This design was run with modified .lib files in place of the original ASAP7 PDK's. Gate delays, capacitances and power were changed (see the excerpt below), so these are not the results of the original ASAP7. The PDK's .lef, .gds and wire RC files are unchanged.

<file path="src/rtl/if_id_stage_reg.sv">
// IF/ID pipeline stage register: 2-entry skid buffer between fetch and decode
// with flush, decode stall, NOP insertion while empty and a saturating stall counter.
module if_id_stage_reg #(
    parameter int              XLEN  = 32,
    parameter int              ILEN  = 32,
    parameter logic [ILEN-1:0] NOP   = 32'h0000_0013,
    parameter int              CNT_W = 16
) (
    input  logic             clk,
    input  logic             rst,
    input  logic             in_valid,
    output logic             in_ready,
    input  logic [XLEN-1:0]  in_pc,
    input  logic [ILEN-1:0]  in_instr,
    input  logic             in_pred_taken,
    input  logic             stall,
    input  logic             flush,
    output logic             out_valid,
    input  logic             out_ready,
    output logic [XLEN-1:0]  out_pc,
    output logic [ILEN-1:0]  out_instr,
    output logic             out_pred_taken,
    output logic [1:0]       occupancy,
    output logic [CNT_W-1:0] stall_cnt
);

    typedef enum logic [1:0] {
        EMPTY = 2'd0,
        ONE   = 2'd1,
        FULL  = 2'd2
    } state_t;

    state_t            state_reg;
    logic [XLEN-1:0]   head_pc_reg;
    logic [ILEN-1:0]   head_instr_reg;
    logic              head_pred_reg;
    logic [XLEN-1:0]   skid_pc_reg;
    logic [ILEN-1:0]   skid_instr_reg;
    logic              skid_pred_reg;
    logic [CNT_W-1:0]  stall_cnt_reg;

    logic push;
    logic pop;

    // Handshake signals depend only on the state register, never on decode-side inputs.
    assign in_ready  = (state_reg != FULL);
    assign out_valid = (state_reg != EMPTY);
    assign occupancy = state_reg;

    assign push = in_valid & in_ready;
    assign pop  = out_valid & out_ready & ~stall;

    assign out_pc         = head_pc_reg;
    assign out_instr      = out_valid ? head_instr_reg : NOP;
    assign out_pred_taken = out_valid & head_pred_reg;
    assign stall_cnt      = stall_cnt_reg;

    always_ff @(posedge clk or negedge rst) begin
        if (!rst) begin
            state_reg      <= EMPTY;
            head_pc_reg    <= '0;
            head_instr_reg <= NOP;
            head_pred_reg  <= 1'b0;
            skid_pc_reg    <= '0;
            skid_instr_reg <= NOP;
            skid_pred_reg  <= 1'b0;
            stall_cnt_reg  <= '0;
        end else begin
            if (out_valid && !pop && (stall_cnt_reg != {CNT_W{1'b1}}))
                stall_cnt_reg <= stall_cnt_reg + CNT_W'(1);

            // Flush drops everything, including a push arriving in the same cycle.
            if (flush) begin
                state_reg <= EMPTY;
            end else begin
                case (state_reg)
                    EMPTY: begin
                        if (push) begin
                            head_pc_reg    <= in_pc;
                            head_instr_reg <= in_instr;
                            head_pred_reg  <= in_pred_taken;
                            state_reg      <= ONE;
                        end
                    end
                    ONE: begin
                        if (push && pop) begin
                            head_pc_reg    <= in_pc;
                            head_instr_reg <= in_instr;
                            head_pred_reg  <= in_pred_taken;
                        end else if (push) begin
                            skid_pc_reg    <= in_pc;
                            skid_instr_reg <= in_instr;
                            skid_pred_reg  <= in_pred_taken;
                            state_reg      <= FULL;
                        end else if (pop) begin
                            state_reg <= EMPTY;
                        end
                    end
                    FULL: begin
                        if (pop) begin
                            head_pc_reg    <= skid_pc_reg;
                            head_instr_reg <= skid_instr_reg;
                            head_pred_reg  <= skid_pred_reg;
                            state_reg      <= ONE;
                        end
                    end
                    default: state_reg <= EMPTY;
                endcase
            end
        end
    end

endmodule

</file>
<file path="config.mk">
export PLATFORM = asap7
export DESIGN_NAME = if_id_stage_reg
export DESIGN_NICKNAME = d
export VERILOG_FILES = /design/src/rtl/if_id_stage_reg.sv
export SDC_FILE = /design/constraint.sdc
export NUM_CORES = 1
export LEC_CHECK = 0
export ABC_AREA = 1
export BUFFER_PORTS_ARGS = -buffer_cell BUFx4_ASAP7_75t_R
export CAP_MARGIN = 20
export CORE_MARGIN = 1
export CORE_UTILIZATION = 39
export CORNER = TC
export CTS_CLUSTER_SIZE = 8
export DETAILED_ROUTE_END_ITERATION = 6
export GPL_TIMING_DRIVEN = 0
export PLACE_DENSITY_LB_ADDON = 0.25
export SYNTH_ARGS = -nofsm -noshare
export SYNTH_HDL_FRONTEND = slang
export SYNTH_SLANG_ARGS = --single-unit
export TC_NLDM_LIB_FILES = /design/modified/asap7sc7p5t_AO_RVT_TT_nldm_211120.lib /design/modified/asap7sc7p5t_INVBUF_RVT_TT_nldm_220122.lib /design/modified/asap7sc7p5t_OA_RVT_TT_nldm_211120.lib /design/modified/asap7sc7p5t_SIMPLE_RVT_TT_nldm_211120.lib /design/modified/asap7sc7p5t_SEQ_RVT_TT_nldm_220123.lib
</file>
<file path="constraint.sdc">
# times in ps, capacitances in fF
create_clock -name clk -period 565 [get_ports clk]
set_input_delay 28.25 -clock clk [delete_from_list [all_inputs] [get_ports clk]]
set_output_delay 28.25 -clock clk [all_outputs]
set_load 2 [all_outputs]
</file>
<file path="asap7_excerpts/config.mk">
# Some lines of asap7/config.mk
# The design's config.mk overrides what is set with ?=.
export DONT_USE_CELLS          = *x1p*_ASAP7* *xp*_ASAP7*
export DONT_USE_CELLS          += SDF* ICG*
export PLACE_DENSITY ?= 0.60
export MIN_ROUTING_LAYER       ?= M2
export MIN_CLK_ROUTING_LAYER   ?= M4
export MAX_ROUTING_LAYER       ?= M7
</file>
<file path="asap7_excerpts/tech.lef">
# Some lines of asap7/lef/asap7_tech_1x_201209.lef
LAYER M2
  TYPE ROUTING ;
  DIRECTION HORIZONTAL ;
  WIDTH 0.018 ;
  PITCH 0.045 0.036 ;
END M2
LAYER M3
  TYPE ROUTING ;
  DIRECTION VERTICAL ;
  PITCH 0.036 ;
  WIDTH 0.018 ;
END M3
LAYER M4
  TYPE ROUTING ;
  DIRECTION HORIZONTAL ;
  PITCH 0.048 ;
  WIDTH 0.024 ;
END M4
LAYER M5
  TYPE ROUTING ;
  DIRECTION VERTICAL ;
  PITCH 0.048 ;
  WIDTH 0.024 ;
END M5
LAYER M6
  TYPE ROUTING ;
  DIRECTION HORIZONTAL ;
  PITCH 0.064 ;
  WIDTH 0.032 ;
END M6
LAYER M7
  TYPE ROUTING ;
  DIRECTION VERTICAL ;
  PITCH 0.064 ;
  WIDTH 0.032 ;
  TYPE ROUTING ;
  DIRECTION VERTICAL ;
END M7
# Some lines of asap7/lef/asap7sc7p5t_28_R_1x_220121a.lef
SITE asap7sc7p5t
  CLASS CORE ;
  SIZE 0.054 BY 0.270 ;
END asap7sc7p5t
</file>
<file path="asap7_excerpts/setRC.tcl">
# Some lines of asap7/setRC.tcl
# kohm/um and fF/um, for estimates until the routed wires are extracted.
set_layer_rc -layer M2 -resistance 4.62311E-02 -capacitance 1.84542E-01
set_layer_rc -layer M3 -resistance 3.63251E-02 -capacitance 1.53955E-01
set_layer_rc -layer M4 -resistance 2.03083E-02 -capacitance 1.89434E-01
set_layer_rc -layer M5 -resistance 1.93005E-02 -capacitance 1.71593E-01
set_layer_rc -layer M6 -resistance 1.18619E-02 -capacitance 1.76146E-01
set_layer_rc -layer M7 -resistance 1.25311E-02 -capacitance 1.47030E-01
set_wire_rc -signal -resistance 3.23151E-02 -capacitance 1.73323E-01
set_wire_rc -clock -resistance 5.13971E-02 -capacitance 1.44549E-01
</file>
<file path="asap7_excerpts/modified/cells.lib">
/* modified .lib (not the original values) */
/* An excerpt, not the whole library; the values are the modified ones that the flow read. Cells:
   for some kinds of gate, the type with the most total area after synthesis of the first run. Some
   cells of the worst setup path after synthesis of the first run are included. Delay tables are
   given for some arcs of that path, cut to the rows and columns near its slews and loads. Of an
   arc's conditions, only those that set its delay on the path are kept. Further tables are
   examples, with their first few index points only. All files have the units and conditions of the
   first. Everything else is left out. */
/* /design/modified/asap7sc7p5t_AO_RVT_TT_nldm_211120.lib (modified) */
library (asap7sc7p5t_AO_RVT_TT_nldm_211120) {
  delay_model : table_lookup;
  capacitive_load_unit (1,ff);
  leakage_power_unit : "1pW";
  time_unit : "1ps";
  voltage_unit : "1V";
  nom_voltage : 0.7;
  lu_table_template (delay_template_7x7_x1) {
    variable_1 : input_net_transition;
    variable_2 : total_output_net_capacitance;
  }
  power_lut_template (power_template_7x7_x1) {
    variable_1 : input_transition_time;
    variable_2 : total_output_net_capacitance;
  }
  cell (AOI21x1_ASAP7_75t_R) {
    area : 0.11664;
    leakage_power () {
      value : 176.473;
    }
    pin (Y) {
      direction : output;
      function : "(!A1 * !B) + (!A2 * !B)";
      timing () {
        related_pin : "B";
        timing_sense : negative_unate;
        timing_type : combinational;
        when : "(A1 * !A2)";
        cell_rise (delay_template_7x7_x1) {
          index_1 ("10, 20, 40, 80");
          index_2 ("0.36, 0.72");
          values ( \
            "12.0565, 13.7523", \
            "15.3002, 17.4103", \
            "19.7, 22.4289", \
            "25.395, 29.1316" \
          );
        }
      }
      internal_power () {
        related_pin : "B";
        when : "(!A1 * !A2)";
        rise_power (power_template_7x7_x1) {
          index_1 ("5, 10");
          index_2 ("0.36, 0.72");
          values ( \
            "0.342437, 0.347765", \
            "0.334681, 0.341308" \
          );
        }
      }
    }
    pin (A1) {
      direction : input;
      capacitance : 1.10139;
      rise_capacitance : 1.08784;
      fall_capacitance : 1.10139;
    }
    pin (A2) {
      direction : input;
      capacitance : 0.953656;
      rise_capacitance : 0.953656;
      fall_capacitance : 0.95284;
    }
    pin (B) {
      direction : input;
      capacitance : 1.12303;
      rise_capacitance : 1.12303;
      fall_capacitance : 1.12108;
    }
  }
}
/* /design/modified/asap7sc7p5t_INVBUF_RVT_TT_nldm_220122.lib (modified) */
library (asap7sc7p5t_INVBUF_RVT_TT_nldm_211120) {
  lu_table_template (delay_template_7x7_x1) {
    variable_1 : input_net_transition;
    variable_2 : total_output_net_capacitance;
  }
  cell (BUFx2_ASAP7_75t_R) {
    area : 0.0729;
    leakage_power () {
      value : 165.075;
    }
    pin (Y) {
      direction : output;
      function : "A";
    }
    pin (A) {
      direction : input;
      capacitance : 0.731962;
      rise_capacitance : 0.731962;
      fall_capacitance : 0.731895;
    }
  }
  cell (BUFx4f_ASAP7_75t_R) {
    area : 0.11664;
    pin (Y) {
      direction : output;
      function : "A";
      timing () {
        related_pin : "A";
        timing_sense : positive_unate;
        timing_type : combinational;
        cell_rise (delay_template_7x7_x1) {
          index_1 ("10, 20, 40");
          index_2 ("5.76, 11.52, 23.04");
          values ( \
            "29.1947, 37.4209, 53.2388", \
            "33.6361, 41.8131, 57.5299", \
            "40.7228, 49.0038, 64.9067" \
          );
        }
      }
    }
    pin (A) {
      direction : input;
      capacitance : 1.37574;
      rise_capacitance : 1.37574;
      fall_capacitance : 1.37514;
    }
  }
  cell (INVx1_ASAP7_75t_R) {
    area : 0.04374;
    leakage_power () {
      value : 42.9734;
    }
    pin (Y) {
      direction : output;
      function : "!A";
    }
    pin (A) {
      direction : input;
      capacitance : 0.60133;
      rise_capacitance : 0.60133;
      fall_capacitance : 0.601058;
    }
  }
  cell (INVx3_ASAP7_75t_R) {
    area : 0.0729;
    pin (Y) {
      direction : output;
      function : "!A";
      timing () {
        related_pin : "A";
        timing_sense : negative_unate;
        timing_type : combinational;
        cell_rise (delay_template_7x7_x1) {
          index_1 ("10, 20");
          index_2 ("2.88, 5.76");
          values ( \
            "15.4732, 21.7268", \
            "20.5595, 27.8582" \
          );
        }
      }
    }
    pin (A) {
      direction : input;
      capacitance : 1.71385;
      rise_capacitance : 1.71277;
      fall_capacitance : 1.71385;
    }
  }
}
/* /design/modified/asap7sc7p5t_OA_RVT_TT_nldm_211120.lib (modified) */
library (asap7sc7p5t_OA_RVT_TT_nldm_211120) {
  lu_table_template (delay_template_7x7_x1) {
    variable_1 : input_net_transition;
    variable_2 : total_output_net_capacitance;
  }
  cell (OAI21x1_ASAP7_75t_R) {
    area : 0.11664;
    leakage_power () {
      value : 205.925;
    }
    pin (Y) {
      direction : output;
      function : "(!A1 * !A2) + (!B)";
      timing () {
        related_pin : "A1";
        timing_sense : negative_unate;
        timing_type : combinational;
        cell_rise (delay_template_7x7_x1) {
          index_1 ("5, 10, 20");
          index_2 ("0.72, 1.44, 2.88");
          values ( \
            "16.8405, 21.4857, 30.7046", \
            "19.3132, 24.005, 33.2822", \
            "24.4422, 29.3775, 38.6869" \
          );
        }
      }
    }
    pin (A1) {
      direction : input;
      capacitance : 1.3905;
      rise_capacitance : 1.3905;
      fall_capacitance : 1.37131;
    }
    pin (A2) {
      direction : input;
      capacitance : 1.19062;
      rise_capacitance : 1.19062;
      fall_capacitance : 1.19053;
    }
    pin (B) {
      direction : input;
      capacitance : 1.56336;
      rise_capacitance : 1.56069;
      fall_capacitance : 1.56336;
    }
  }
}
/* /design/modified/asap7sc7p5t_SIMPLE_RVT_TT_nldm_211120.lib (modified) */
library (asap7sc7p5t_SIMPLE_RVT_TT_nldm_211120) {
  lu_table_template (delay_template_7x7_x1) {
    variable_1 : input_net_transition;
    variable_2 : total_output_net_capacitance;
  }
  power_lut_template (power_template_7x7_x1) {
    variable_1 : input_transition_time;
    variable_2 : total_output_net_capacitance;
  }
  cell (AND2x4_ASAP7_75t_R) {
    area : 0.1458;
    pin (Y) {
      direction : output;
      function : "(A * B)";
      timing () {
        related_pin : "B";
        timing_sense : positive_unate;
        timing_type : combinational;
        cell_fall (delay_template_7x7_x1) {
          index_1 ("10, 20, 40");
          index_2 ("2.88, 5.76");
          values ( \
            "26.5376, 30.6146", \
            "31.3684, 35.4367", \
            "39.7812, 43.9338" \
          );
        }
      }
    }
    pin (A) {
      direction : input;
      capacitance : 1.39104;
      rise_capacitance : 1.39104;
      fall_capacitance : 1.36019;
    }
    pin (B) {
      direction : input;
      capacitance : 1.34153;
      rise_capacitance : 1.34021;
      fall_capacitance : 1.34153;
    }
  }
  cell (AND3x1_ASAP7_75t_R) {
    area : 0.08748;
    leakage_power () {
      value : 81.6156;
    }
    pin (Y) {
      direction : output;
      function : "(A * B * C)";
      internal_power () {
        related_pin : "C";
        rise_power (power_template_7x7_x1) {
          index_1 ("5, 10, 20");
          index_2 ("0.72, 1.44");
          values ( \
            "0.0874963, 0.091313", \
            "0.0846191, 0.0882609", \
            "0.0803773, 0.0836815" \
          );
        }
      }
    }
    pin (A) {
      direction : input;
      capacitance : 0.802067;
      rise_capacitance : 0.801179;
      fall_capacitance : 0.802067;
    }
    pin (B) {
      direction : input;
      capacitance : 0.7521;
      rise_capacitance : 0.7521;
      fall_capacitance : 0.735897;
    }
    pin (C) {
      direction : input;
      capacitance : 0.751114;
      rise_capacitance : 0.751114;
      fall_capacitance : 0.733417;
    }
  }
  cell (NAND2x1_ASAP7_75t_R) {
    area : 0.08748;
    leakage_power () {
      value : 113.132;
    }
    pin (Y) {
      direction : output;
      function : "(!A) + (!B)";
      timing () {
        related_pin : "A";
        timing_sense : negative_unate;
        timing_type : combinational;
        cell_rise (delay_template_7x7_x1) {
          index_1 ("5, 10");
          index_2 ("0.72, 1.44, 2.88");
          values ( \
            "18.575, 23.8809, 34.2298", \
            "21.6456, 27.1257, 37.44" \
          );
        }
      }
    }
    pin (A) {
      direction : input;
      capacitance : 1.0595;
      rise_capacitance : 1.0595;
      fall_capacitance : 1.02075;
    }
    pin (B) {
      direction : input;
      capacitance : 1.05965;
      rise_capacitance : 1.05806;
      fall_capacitance : 1.05965;
    }
  }
  cell (NOR2x1_ASAP7_75t_R) {
    area : 0.08748;
    leakage_power () {
      value : 58.2646;
    }
    pin (Y) {
      direction : output;
      function : "(!A * !B)";
      timing () {
        related_pin : "A";
        timing_sense : negative_unate;
        timing_type : combinational;
        cell_rise (delay_template_7x7_x1) {
          index_1 ("5, 10");
          index_2 ("0.72, 1.44, 2.88");
          values ( \
            "15.1937, 19.7867, 28.835", \
            "17.6552, 22.2845, 31.3798" \
          );
        }
      }
    }
    pin (A) {
      direction : input;
      capacitance : 1.27173;
      rise_capacitance : 1.22395;
      fall_capacitance : 1.27173;
    }
    pin (B) {
      direction : input;
      capacitance : 1.29182;
      rise_capacitance : 1.29182;
      fall_capacitance : 1.28868;
    }
  }
  cell (OR2x2_ASAP7_75t_R) {
    area : 0.08748;
    leakage_power () {
      value : 162.201;
    }
    pin (Y) {
      direction : output;
      function : "(A) + (B)";
    }
    pin (A) {
      direction : input;
      capacitance : 0.50165;
      rise_capacitance : 0.490503;
      fall_capacitance : 0.50165;
    }
    pin (B) {
      direction : input;
      capacitance : 0.515556;
      rise_capacitance : 0.515556;
      fall_capacitance : 0.514363;
    }
  }
  cell (OR3x1_ASAP7_75t_R) {
    area : 0.08748;
    pin (Y) {
      direction : output;
      function : "(A) + (B) + (C)";
      timing () {
        related_pin : "A";
        timing_sense : positive_unate;
        timing_type : combinational;
        cell_fall (delay_template_7x7_x1) {
          index_1 ("5, 10, 20");
          index_2 ("0.72, 1.44");
          values ( \
            "33.4695, 38.1425", \
            "34.8213, 39.4957", \
            "38.5527, 43.2158" \
          );
        }
      }
    }
    pin (A) {
      direction : input;
      capacitance : 0.585594;
      rise_capacitance : 0.585594;
      fall_capacitance : 0.583518;
    }
    pin (B) {
      direction : input;
      capacitance : 0.547531;
      rise_capacitance : 0.536326;
      fall_capacitance : 0.547531;
    }
    pin (C) {
      direction : input;
      capacitance : 0.547815;
      rise_capacitance : 0.535563;
      fall_capacitance : 0.547815;
    }
  }
  cell (TIEHIx1_ASAP7_75t_R) {
    area : 0.04374;
    leakage_power () {
      value : 0.701466;
    }
    pin (H) {
      direction : output;
      function : "1";
    }
  }
  cell (XOR2x2_ASAP7_75t_R) {
    area : 0.16038;
    leakage_power () {
      value : 184.257;
    }
    pin (Y) {
      direction : output;
      function : "(A * !B) + (!A * B)";
      timing () {
        related_pin : "A";
        timing_sense : positive_unate;
        timing_type : combinational;
        when : "!B";
        cell_rise (delay_template_7x7_x1) {
          index_1 ("5, 10");
          index_2 ("1.44, 2.88");
          values ( \
            "36.7317, 42.9613", \
            "38.6553, 44.8806" \
          );
        }
      }
    }
    pin (A) {
      direction : input;
      capacitance : 1.06817;
      rise_capacitance : 0.973411;
      fall_capacitance : 1.06817;
    }
    pin (B) {
      direction : input;
      capacitance : 1.12756;
      rise_capacitance : 1.12756;
      fall_capacitance : 1.11863;
    }
  }
}
/* /design/modified/asap7sc7p5t_SEQ_RVT_TT_nldm_220123.lib (modified) */
library (asap7sc7p5t_SEQ_RVT_TT_nldm_220123) {
  lu_table_template (delay_template_7x7) {
    variable_1 : input_net_transition;
    variable_2 : total_output_net_capacitance;
  }
  power_lut_template (passive_power_template_7x1) {
    variable_1 : input_transition_time;
  }
  cell (DFFASRHQNx1_ASAP7_75t_R) {
    area : 0.37908;
    leakage_power () {
      value : 282.784;
    }
    pin (QN) {
      direction : output;
      function : "IQN";
      timing () {
        related_pin : "CLK";
        timing_sense : non_unate;
        timing_type : rising_edge;
        cell_rise (delay_template_7x7) {
          index_1 ("5, 10");
          index_2 ("1.44, 2.88, 5.76, 11.52");
          values ( \
            "88.0973, 101.402, 123.41, 161.284", \
            "90.7851, 104.099, 126.108, 163.983" \
          );
        }
      }
    }
    pin (CLK) {
      direction : input;
      capacitance : 0.555479;
      rise_capacitance : 0.555479;
      fall_capacitance : 0.553315;
      internal_power () {
        when : "(!D * !RESETN * !SETN * !QN)";
        rise_power (passive_power_template_7x1) {
          index_1 ("5, 10");
          values ( \
            "0.307066, 0.303724" \
          );
        }
      }
    }
    pin (D) {
      direction : input;
      capacitance : 0.674015;
      rise_capacitance : 0.674015;
      fall_capacitance : 0.670506;
    }
    pin (RESETN) {
      direction : input;
      capacitance : 0.887748;
      rise_capacitance : 0.887748;
      fall_capacitance : 0.884789;
    }
    pin (SETN) {
      direction : input;
      capacitance : 1.29534;
      rise_capacitance : 1.29269;
      fall_capacitance : 1.29534;
    }
    ff (IQN,IQNN) {
      clear : "!SETN";
      clocked_on : "CLK";
      next_state : "!D";
      preset : "!RESETN";
    }
  }
}
</file>
# results with the modified .lib
* Use of the excerpt's cells after synthesis of the first run
** Cells by type
- DFFASRHQNx1 :: count 148, area 56.104 sq um
- AOI21x1 :: count 217, area 25.311 sq um
- AND3x1 :: count 145, area 12.685 sq um
- INVx1 :: count 160, area 6.998 sq um
- NOR2x1 :: count 45, area 3.937 sq um
- BUFx2 :: count 43, area 3.135 sq um
- NAND2x1 :: count 9, area 0.787 sq um
- XOR2x2 :: count 4, area 0.642 sq um
- OR2x2 :: count 7, area 0.612 sq um
- BUFx4f :: count 5, area 0.583 sq um
- OR3x1 :: count 5, area 0.437 sq um
- OAI21x1 :: count 3, area 0.350 sq um
- AND2x4 :: count 2, area 0.292 sq um
- INVx3 :: count 1, area 0.073 sq um
- TIEHIx1 :: count 1, area 0.044 sq um
- types not in the excerpt (11) :: count 114, area 10.906 sq um
- all cells :: count 909, area 122.895 sq um

* Worst setup path after synthesis of the first run, arc by arc
No wires, ideal clock.
** Launch
- Path type :: reg-to-reg
- Clock arrival at the launching flip-flop :: 0.0 ps
** Arcs
- DFFASRHQNx1 :: pins CLK->QN, edge in and out rise->rise, slew at the input 0.0 ps, load capacitance 5.43 fF, cell delay 118.2 ps
- INVx4 :: pins A->Y, edge in and out rise->fall, slew at the input 94.3 ps, load capacitance 7.38 fF, cell delay 44.4 ps
- AO21x1 :: pins A1->Y, edge in and out fall->fall, slew at the input 51.7 ps, load capacitance 0.58 fF, cell delay 36.9 ps
- OR3x1 :: pins A->Y, edge in and out fall->fall, slew at the input 11.9 ps, load capacitance 0.86 fF, cell delay 36.4 ps
- BUFx3 :: pins A->Y, edge in and out fall->fall, slew at the input 17.8 ps, load capacitance 4.60 fF, cell delay 34.9 ps
- AND2x4 :: pins B->Y, edge in and out fall->fall, slew at the input 20.5 ps, load capacitance 1.71 fF, cell delay 29.9 ps
- INVx3 :: pins A->Y, edge in and out fall->rise, slew at the input 12.4 ps, load capacitance 3.72 fF, cell delay 18.6 ps
- BUFx6f :: pins A->Y, edge in and out rise->rise, slew at the input 23.0 ps, load capacitance 11.65 fF, cell delay 37.0 ps
- BUFx4f :: pins A->Y, edge in and out rise->rise, slew at the input 29.2 ps, load capacitance 9.54 fF, cell delay 42.3 ps
- AOI21x1 :: pins A2->Y, edge in and out rise->fall, slew at the input 34.2 ps, load capacitance 1.12 fF, cell delay 17.1 ps
- AOI21x1 :: pins B->Y, edge in and out fall->rise, slew at the input 25.0 ps, load capacitance 0.67 fF, cell delay 18.4 ps
** End of the path
- Data arrival time :: 434.0 ps
- Data required time :: 520.4 ps
- Slack :: 86.4 ps

# results with the modified .lib
==> run metrics, run 1 <==
global routing usage on M2=between 20% and 30%; drt initial violations=179; fraction of power spent switching nets=roughly 34%; # rows=65; Sequential cell area=~56 sq um; VDD IR max=2.723 mV; crit start category=flip-flop; final setup vio count=0; global route overflow=0; grt M4 use=under 10%; Final Hold Viols=0; synthesis-to-layout area growth=39.17%; hold crit path type=input port to flip-flop; pin count of the biggest net entering global routing=60; DR DRC count=0; port bufs=between 150 and 200; Die Span Y=just under 20 um; M3 Usage GRT=about a fifth; max_cap viols=0; Detailed Routing Iterations Pass 1=4; clk buf depth=2; Tmin final=around 550 ps; CTS tree=built; diode count=0; Sink Count=148; post-synth top area cell=DFFASRHQNx1; share of cells above drive strength 1=34.07%; critical setup path kind=flip-flop to output port; Final TNS setup=0 ps; Arrival @ worst endpoint=between 500 and 600 ps; Multi-input gate area=roughly 54 sq um; Vias/cell=roughly 6.3; Yosys warnings=1; clock skew=approximately 12 ps; fin nets=1514; Initial Util=39.54%; global-route wire length before repair=approximately 4700 um; post-route ant nets=0; Syn Std Cell Area=122.9 sq um; Mean Syn Cell Area=approximately 0.14 sq um; clock slew at reported path FFs=26 ps; Placeable Area=roughly 310 sq um; worst slew pin tran=approximately 160 ps; RSZ-0062 raised after global routing=false; Layout Cells excl Fill=around 1600; part of the power in registers=between 40% and 50%; M2 WL=between 1000 and 1500 um; GPL Wtd Cong=between 0.5 and 0.6; Slew Limit Headroom=between 40% and 50%; WP data required=537 ps; CTS H-tree depth=4; routed via count=a little over 10000; post-detailed-route wirelength per cell=between 1.5 and 2 um; gr usage total=9.438%; Pleak=about 150 nW; post-layout util=a little under three fifths; CP Capture Type=output port; hold_ws=roughly 5.3 ps; total CTS buffers=17; clock power share=between 20% and 30%; Clock Tree Root=BUFx4; area share of the largest cell type after synthesis=a little under half; Comb power frac=roughly a third; Synth cell types=26; dpl hpwl=just over 2000 um; total wire length=slightly below 3000 um; number of fill cells=between 1500 and 2000; I/O pins=156; run status=finished clean; Max Slew Vio Count=0; Cells after Synth=909; Die Wd=19.75 um; M4 wire length=242 um; commonest non-fill, non-tap cell in the layout=BUFx2; fin crit share=between 90% and 100%; Internal=~0.00094 W; Synth area leaders=DFFASRHQNx1 46%, AOI21x1 21%, AND3x1 10%; Seq cells post-synth=around 150; worst skew pair latency=between 100 and 150 ps; crit path max fanout=10; DIE AREA=a little under 400 sq um; placed cells=1343; Sw Pwr=~0.00048 W; busiest grt layer=M2; WL M3=between 1000 and 1500 um; most frequent cells in the layout=246 x BUFx2, 217 x AOI21x1, 160 x INVx1, 155 x BUFx4; Cell Pwr Density=between 8000 and 9000 nW/um^2; Highest Clock Rate=between 1.5 and 2 GHz; sequential fraction of the synthesis area=45.65%; vias in the first global route=between 9000 and 10000
area by class of cell:
class,instances,area share (%)
clock inverter,15,1.236
clock buffer,17,1.969
tap,130,2.216
sequential,148,32.80
tie,148,3.785
buffer,67,3.478
timing repair buffer,369,18.92
inverter,164,4.254
multi-input combinational,528,31.34
per-layer routing:
metal	vias to the layer above	share of wire [%]
M4	99	8.2
M5	0	3.2
M7	-	0
M6	0	0
M1	3884	-
M3	558	50
M2	5528	39
Yosys cell counts:
library cell,instances
AOI21x1,217
BUFx6f,8
AOI211x1,3
NOR2x2,1
AND2x2,8
AND2x4,2
OR3x1,5
AO21x1,72
BUFx3,12
AND3x1,145
NOR3x1,1
DFFASRHQNx1,148
OAI21x1,3
NAND2x2,1
XOR2x2,4
NAND2x1,9
TIEHIx1,1
OR4x1,5
INVx3,1
BUFx4f,5
INVx1,160
INVx2,2
NOR2x1,45
BUFx2,43
INVx4,1
OR2x2,7
final timing paths:
| kind | startpoint | slack, ps | to | cells after the start |
|---|---|---|---|---|
| min in group asynchronous | rst | 13 | skid_pc_reg[12]$_DFFE_PN0P_ | 6 |
| setup / recovery | occupancy[1]$_DFFE_PN0P_ | 18 | out_instr[28] | 5 |
| hold / removal | in_instr[11] | 5 | head_instr_reg[11]$_DFFE_PN0P_ | 6 |
| setup reg to reg | occupancy[1]$_DFFE_PN0P_ | 33 | skid_pc_reg[23]$_DFFE_PN0P_ | 8 |
| max in group asynchronous | rst | 380 | head_instr_reg[4]$_DFFE_PN1P_ | 7 |
| hold reg to reg | skid_pc_reg[28]$_DFFE_PN0P_ | 89 | skid_pc_reg[28]$_DFFE_PN0P_ | 1 |
power by group through the flow:
stage          clock, W  sequential, W  combinational, W
2_1_floorplan         0       0.000570          0.000313
3_3_place_gp          0       0.000578          0.000462
3_5_place_dp          0       0.000578          0.000468
4_1_cts        0.000355       0.000566          0.000503
5_1_grt        0.000365       0.000571          0.000524
6_report       0.000351       0.000566          0.000500
worst max-delay path, stage by stage (launching register included):
cell and delay [ps]:
DFFASRHQNx1 118, BUFx3 50, AND2x2 54, BUFx3 64, NOR2x1 39, BUFx4 52
kinds of logic (layout without fill, tap and decap cells):
| family | after synthesis | count (layout) | share of synthesized area, % |
|---|---|---|---|
| compound gates | 295 | 295 | 26.43 |
| other cells | 1 | 148 | 0.03559 |
| xor+xnor | 4 | 4 | 0.5220 |
| buf+inv | 232 | 632 | 10.75 |
| flops | 148 | 148 | 45.65 |
| simple gates | 229 | 229 | 16.61 |
timing repair:
action / in CTS / in global routing
pin swaps: 0 / 1
hold endpoints to repair: 239 / 0
setup buffers: 1 / 2
endpoints found under the setup margin: 5 / 3
hold buffers: 209 / 0
per-stage QoR:
step,instance area [sq um],setup slack [ps],power (W)
after floorplan,129.3,86.41,0.0008823
after global placement,148.9,39.39,0.001040
after detailed placement,149.9,37.11,0.001046
after CTS,170.9,0.03009,0.001424
after global routing,171.0,0.3962,0.001460
final,171.0,18.41,0.001416
Power figures use the tool's default switching activity.
==> run 2: changes to the inputs <==
--- a/config.mk
+++ b/config.mk
@@ -17,2 +17,3 @@
 export PLACE_DENSITY_LB_ADDON = 0.25
+export SLEW_MARGIN = 15
 export SYNTH_ARGS = -nofsm -noshare
--- a/constraint.sdc
+++ b/constraint.sdc
@@ -4,2 +4,2 @@
 set_output_delay 28.25 -clock clk [all_outputs]
-set_load 2 [all_outputs]
+set_load 5 [all_outputs]
# results with the modified .lib
==> run 2 against run 1 <==
Against the previous run:
- global-route usage shrank 0.072 points
- sequential share of layout area is essentially flat
- clock-buffer cell count grew 3
- non-clock buffer count is the same
- critical path depth is the same
- die area is the same
- critical path type unchanged
- largest power group unchanged
==> run metrics, run 2 (synthesized netlist as in run 1, its figures left out) <==
Clock Tree Root=BUFx4 (unchanged); post-route ant nets=0 (unchanged); Max Slew Vio Count=0 (unchanged); total CTS buffers=17 (unchanged); CP Capture Type=output port (unchanged); DIE AREA=390.1 sq um (unchanged); I/O pins=156 (unchanged); Cell Pwr Density=8681 nW/um^2 (was 8279 nW/um^2); VDD IR max=2.745 mV (was 2.723 mV); Die Span Y=19.75 um (unchanged); Worst R2R Start=occupancy[1]$_DFFE_PN0P_ (unchanged); FF-to-FF setup slack=30 ps (was 33 ps); commonest non-fill, non-tap cell in the layout=BUFx2 (unchanged); final instance area=171.0 sq um (about the same); Slew Limit Headroom=57.41% (was 48.96%); CTS tree=built (unchanged); diode count=0 (unchanged); port bufs=155 (unchanged); synthesis-to-layout area growth=39.16% (was 39.17%); global route overflow=0 (unchanged); clock slew at reported path FFs=25 ps (was 26 ps); gr usage total=9.366% (was 9.438%); WP data required=537 ps (about the same); crit start category=flip-flop (unchanged); clk buf depth=2 (unchanged); dpl ws=39.87 ps (was 37.11 ps); Worst R2R Path Depth=8 (unchanged); Critical path destination=out_instr[31] (was out_instr[28]); M4 wire length=223 um (was 242 um); M2 WL=1131 um (was 1138 um); worst skew pair latency=138 ps (was 142 ps); Vias/cell=6.270 (was 6.349); dpl hpwl=2069 um (was 2057 um); share of cells above drive strength 1=33.93% (was 34.07%); Detailed Routing Iterations Pass 1=3 (was 4); Highest Clock Rate=1.831 GHz (was 1.830 GHz); fin crit share=96.66% (was 96.74%); CP startpoint=occupancy[1]$_DFFE_PN0P_ (unchanged); Arrival @ worst endpoint=518 ps (about the same); final setup margin=18.88 ps (was 18.41 ps); Tmin final=546.1 ps (was 546.6 ps); vias in the first global route=9539 (was 9462); post-detailed-route wirelength per cell=1.851 um (was 1.863 um); fin nets=1514 (unchanged); run status=finished clean (unchanged); crit path max fanout=10 (unchanged); Final Hold Viols=0 (unchanged); hold_ws=4.831 ps (was 5.339 ps); critical setup path kind=flip-flop to output port (unchanged); worst slew pin tran=136.3 ps (was 163.3 ps); routed via count=9945 (was 10069); Initial Util=39.54% (unchanged); DR DRC count=0 (unchanged); GPL Wtd Cong=0.5231 (unchanged); Placeable Area=310.8 sq um (unchanged); most frequent cells in the layout=243 x BUFx2, 217 x AOI21x1, 162 x INVx1, 155 x BUFx4 (was 246 x BUFx2, 217 x AOI21x1, 160 x INVx1, 155 x BUFx4); clock skew=8.581 ps (was 12.40 ps); FF-to-FF End=skid_pc_reg[21]$_DFFE_PN0P_ (was skid_pc_reg[23]$_DFFE_PN0P_); total wire length=2935 um (was 2955 um); final setup vio count=0 (unchanged); # rows=65 (unchanged); WL M3=1482 um (was 1477 um); RSZ-0062 raised after global routing=false (unchanged); CTS H-tree depth=4 (unchanged); area of placed instances=150.3 sq um (was 149.9 sq um); drt initial violations=214 (was 179); max_cap viols=0 (unchanged); Die Wd=19.75 um (unchanged); Sink Count=148 (unchanged); pin count of the biggest net entering global routing=47 (was 60); Pleak=148.2 nW (was 146.4 nW); global-route wire length before repair=4696 um (was 4720 um); hold crit path type=input port to flip-flop (unchanged)
==> run 2: cell count changes in the layout (fill, tap and decap cells not counted), moves of 2 or more <==
cell,delta
INVx5,-2
BUFx4f,+3
CKINVDCx5p33,-3
INVx4,-3
BUFx10,+3
INVx1,+2
BUFx2,-3
==> run 2: timing repair <==
| item | 4_1_cts | 5_1_grt |
|---|---|---|
| hold endpoints to repair | 238 | 1 |
| pin swaps | 0 | 1 |
| setup buffers | 1 | 4 |
| resized for setup | 5 | 5 |
| hold buffers | 204 | 1 |
| setup endpoints to repair | 8 | 5 |
==> run 2: report_power, final <==
| part | internal [W] | switching [W] | leakage (nW) |
|---|---|---|---|
| registers | 0.000494 | 0.0000721 | 27.2 |
| logic | 0.000260 | 0.000292 | 113 |
| clock network | 0.000214 | 0.000153 | 8.30 |
| total | 0.000967 | 0.000517 | 148 |
==> run 2: critical path, cell delays in order (launching register included) <==
cell and delay, ps:
DFFASRHQNx1 117, BUFx3 50, AND2x2 56, BUFx4f 59, NOR2x1 38, BUFx4 57
==> run 2: stage by stage <==
step	power [W]	TNS (ps)	util, %	instances
finish	0.001485	0	55.02	1586
global route	0.001529	0	55.02	1586
CTS	0.001491	-2.980	54.84	1581
detailed placement	0.001097	0	48.36	1344
global placement	0.001090	0	47.91	1341
floorplan	0.0009329	0	-	1056
==> run 2: layout make-up <==
| cell class | count | area (sq um) |
|---|---|---|
| clock inverter | 12 | 1.094 |
| buffer | 68 | 6.124 |
| multi-input combinational | 528 | 53.60 |
| fill | 1713 | 139.8 |
| timing repair buffer | 368 | 32.59 |
| inverter | 164 | 7.275 |
| tie | 148 | 6.474 |
| clock buffer | 20 | 3.980 |
| sequential | 148 | 56.10 |
| tap | 130 | 3.791 |
==> run 2: how the worst min path moves through the flow <==
stage | start | end | slack (ps) | depth (start not counted)
2_1_floorplan | rst | head_instr_reg[0]$_DFFE_PN1P_ | -13 | 0
3_3_place_gp | flush | occupancy[0]$_DFFE_PN0P_ | 58 | 2
3_5_place_dp | rst | skid_pc_reg[8]$_DFFE_PN0P_ | 26 | 1
4_1_cts | in_pc[26] | out_pc[26]$_DFFE_PN0P_ | 0.08 | 6
5_1_grt | in_pc[26] | out_pc[26]$_DFFE_PN0P_ | 0.4 | 6
6_report | in_instr[15] | head_instr_reg[15]$_DFFE_PN0P_ | 5 | 6
==> run 2: per-layer routing <==
metal / vias up / part of all wire, % / track usage [%]
M1: 3884 / - / -
M2: 5466 / 39 / 21.31
M3: 493 / 50 / 19.58
M4: 102 / 7.6 / 2.358
M5: 0 / 3.3 / 2.337
M6: 0 / 0 / 0
M7: - / 0 / 0
==> run 3: changes to the inputs <==
==> constraint.sdc (replaced) <==
# times in ps, capacitances in fF
create_clock -name clk -period 565 [get_ports clk]
set_input_delay 113 -clock clk [delete_from_list [all_inputs] [get_ports clk]]
set_output_delay 113 -clock clk [all_outputs]
set_load 5 [all_outputs]
# results with the modified .lib
==> run 3 against run 2 <==
Against the previous run:
- power shrank 1.4%
- setup slack worse by 14 ps
- non-clock buffer count shrank 204
==> run metrics, run 3 (synthesized netlist as in run 1, its figures left out) <==
run status=finished clean (unchanged); commonest non-fill, non-tap cell in the layout=AOI21x1 (was BUFx2); hold crit path type=input port to async pin (was input port to flip-flop); post-route ant nets=0 (unchanged); Cell Pwr Density=9310 nW/um^2 (was 8681 nW/um^2); Final TNS setup=0 ps (unchanged); share of cells above drive strength 1=23.16% (was 33.93%); gr usage total=8.882% (was 9.366%); worst skew pair latency=138 ps (about the same); Sink Count=148 (unchanged); global-route wire length before repair=4400 um (was 4696 um); # rows=65 (unchanged); final instance area=157.2 sq um (was 171.0 sq um); synthesis-to-layout area growth=27.89% (was 39.16%); Vias/cell=6.549 (was 6.270); CTS tree=built (unchanged); worst slew pin tran=117.0 ps (was 136.3 ps); area of placed instances=150.3 sq um (unchanged); GPL Wtd Cong=0.5231 (unchanged); dpl ws=-12.08 ps (was 39.87 ps); final setup vio count=0 (unchanged); clk buf depth=2 (unchanged); Clock Tree Root=BUFx4 (unchanged); total CTS buffers=17 (unchanged); number of fill cells=1703 (was 1713); CTS H-tree depth=4 (unchanged); Detailed Routing Iterations Pass 1=4 (was 3); Initial Util=39.54% (unchanged); final setup margin=4.928 ps (was 18.88 ps); I/O pins=156 (unchanged); M2 WL=1097 um (was 1131 um); dpl hpwl=2069 um (unchanged); WL M3=1353 um (was 1482 um); fin crit share=99.13% (was 96.66%); M4 wire length=230 um (was 223 um); DR DRC count=0 (unchanged); clock skew=8.612 ps (was 8.581 ps); WP data required=452 ps (was 537 ps); max_cap viols=0 (unchanged); post-layout util=50.56% (was 55.02%); Tmin final=560.1 ps (was 546.1 ps); global route overflow=0 (unchanged); fin nets=1310 (was 1514); diode count=0 (unchanged); Highest Clock Rate=1.785 GHz (was 1.831 GHz); VDD IR max=2.737 mV (was 2.745 mV); routed via count=9051 (was 9945); CP Capture Type=output port (unchanged); Arrival @ worst endpoint=447 ps (was 518 ps); vias in the first global route=8572 (was 9539); clock slew at reported path FFs=26 ps (was 25 ps); crit path max fanout=10 (unchanged); critical setup path kind=flip-flop to output port (unchanged); Pleak=134.1 nW (was 148.2 nW); Final Hold Viols=0 (unchanged); total wire length=2784 um (was 2935 um); Die Wd=19.75 um (unchanged); Slew Limit Headroom=63.44% (was 57.41%); port bufs=155 (unchanged); drt initial violations=182 (was 214); DIE AREA=390.1 sq um (unchanged); most frequent cells in the layout=217 x AOI21x1, 162 x INVx1, 148 x DFFASRHQNx1, 148 x TIEHIx1, 145 x AND3x1 (was 243 x BUFx2, 217 x AOI21x1, 162 x INVx1, 155 x BUFx4); crit start category=flip-flop (unchanged); Placeable Area=310.8 sq um (unchanged); RSZ-0062 raised after global routing=true (was false); Die Span Y=19.75 um (unchanged); pin count of the biggest net entering global routing=47 (unchanged); Max Slew Vio Count=0 (unchanged); post-detailed-route wirelength per cell=2.014 um (was 1.851 um)
-- run 3: cell count changes in the layout (fill, tap and decap cells not counted), moves of 3 or more --
cell / before / now
BUFx2: 243 / 38
BUFx5: 0 / 20
BUFx4f: 9 / 16
BUFx4: 155 / 124
BUFx12f: 0 / 3
-- run 3: per-stage QoR --
| step | hold slack, ps | power [W] | instances |
|---|---|---|---|
| floorplan | 71.40 | 0.0009329 | 1056 |
| global placement | 90.12 | 0.001090 | 1341 |
| detailed placement | 91.25 | 0.001097 | 1344 |
| CTS | 9.456 | 0.001468 | 1382 |
| global route | 10.10 | 0.001507 | 1382 |
| finish | 13.39 | 0.001463 | 1382 |
-- run 3: metal layers --
layer	vias up	share of wire [%]	global-route usage (%)
M7	-	0	0
M6	0	0	0
M5	0	3.7	2.516
M4	104	8.3	2.429
M3	472	49	17.79
M2	4999	39	20.71
M1	3476	-	-
-- run 3: repair_timing --
| action | CTS | global route |
|---|---|---|
| setup buffers | 6 | 0 |
| setup endpoints to repair | 36 | 35 |
| hold buffers | 3 | 0 |
| gates resized for setup | 22 | 48 |
| pin swaps | 1 | 1 |
| hold endpoints to repair | 17 | 0 |
-- run 3: layout make-up --
class | instances | area (sq um) | share of cell area [%]
multi-input cells | 528 | 53.68 | 34.16
repair buffers | 167 | 18.40 | 11.71
inverters | 164 | 7.275 | 4.629
tie cells | 148 | 6.474 | 4.119
well taps | 130 | 3.791 | 2.412
clock inverters | 12 | 1.094 | 0.6957
flip-flops and latches | 148 | 56.10 | 35.70
clock buffers | 20 | 3.980 | 2.532
plain buffers | 65 | 6.371 | 4.054
-- run 3: path summary, 6_finish.rpt --
check                                            endpoint  slack [ps]  depth (start not counted)                      startpoint
setup / recovery                            out_instr[31]           5                          5        occupancy[1]$_DFFE_PN0P_
min in group clk                 occupancy[0]$_DFFE_PN0P_          16                          3                           flush
setup reg to reg              skid_pc_reg[27]$_DFFE_PN0P_          43                          9        occupancy[0]$_DFFE_PN0P_
hold reg to reg            skid_instr_reg[24]$_DFFE_PN0P_          89                          1  skid_instr_reg[24]$_DFFE_PN0P_
max in group asynchronous   head_instr_reg[4]$_DFFE_PN1P_         336                          5                             rst
hold / removal                      out_pc[8]$_DFFE_PN0P_          13                          3                             rst
-- run 3: critical path: stages (launching register included) --
cell	delay, ps
DFFASRHQNx1	104
BUFx3	43
AND2x6	44
BUFx12f	39
NOR2x1	33
BUFx4f	42
-- run 3: power by group --
part	internal [W]	total (W)	switching, W
clock network	0.000214	0.000367	0.000153
logic	0.000245	0.000531	0.000286
registers	0.000494	0.000566	0.0000720
total	0.000952	0.00146	0.000511
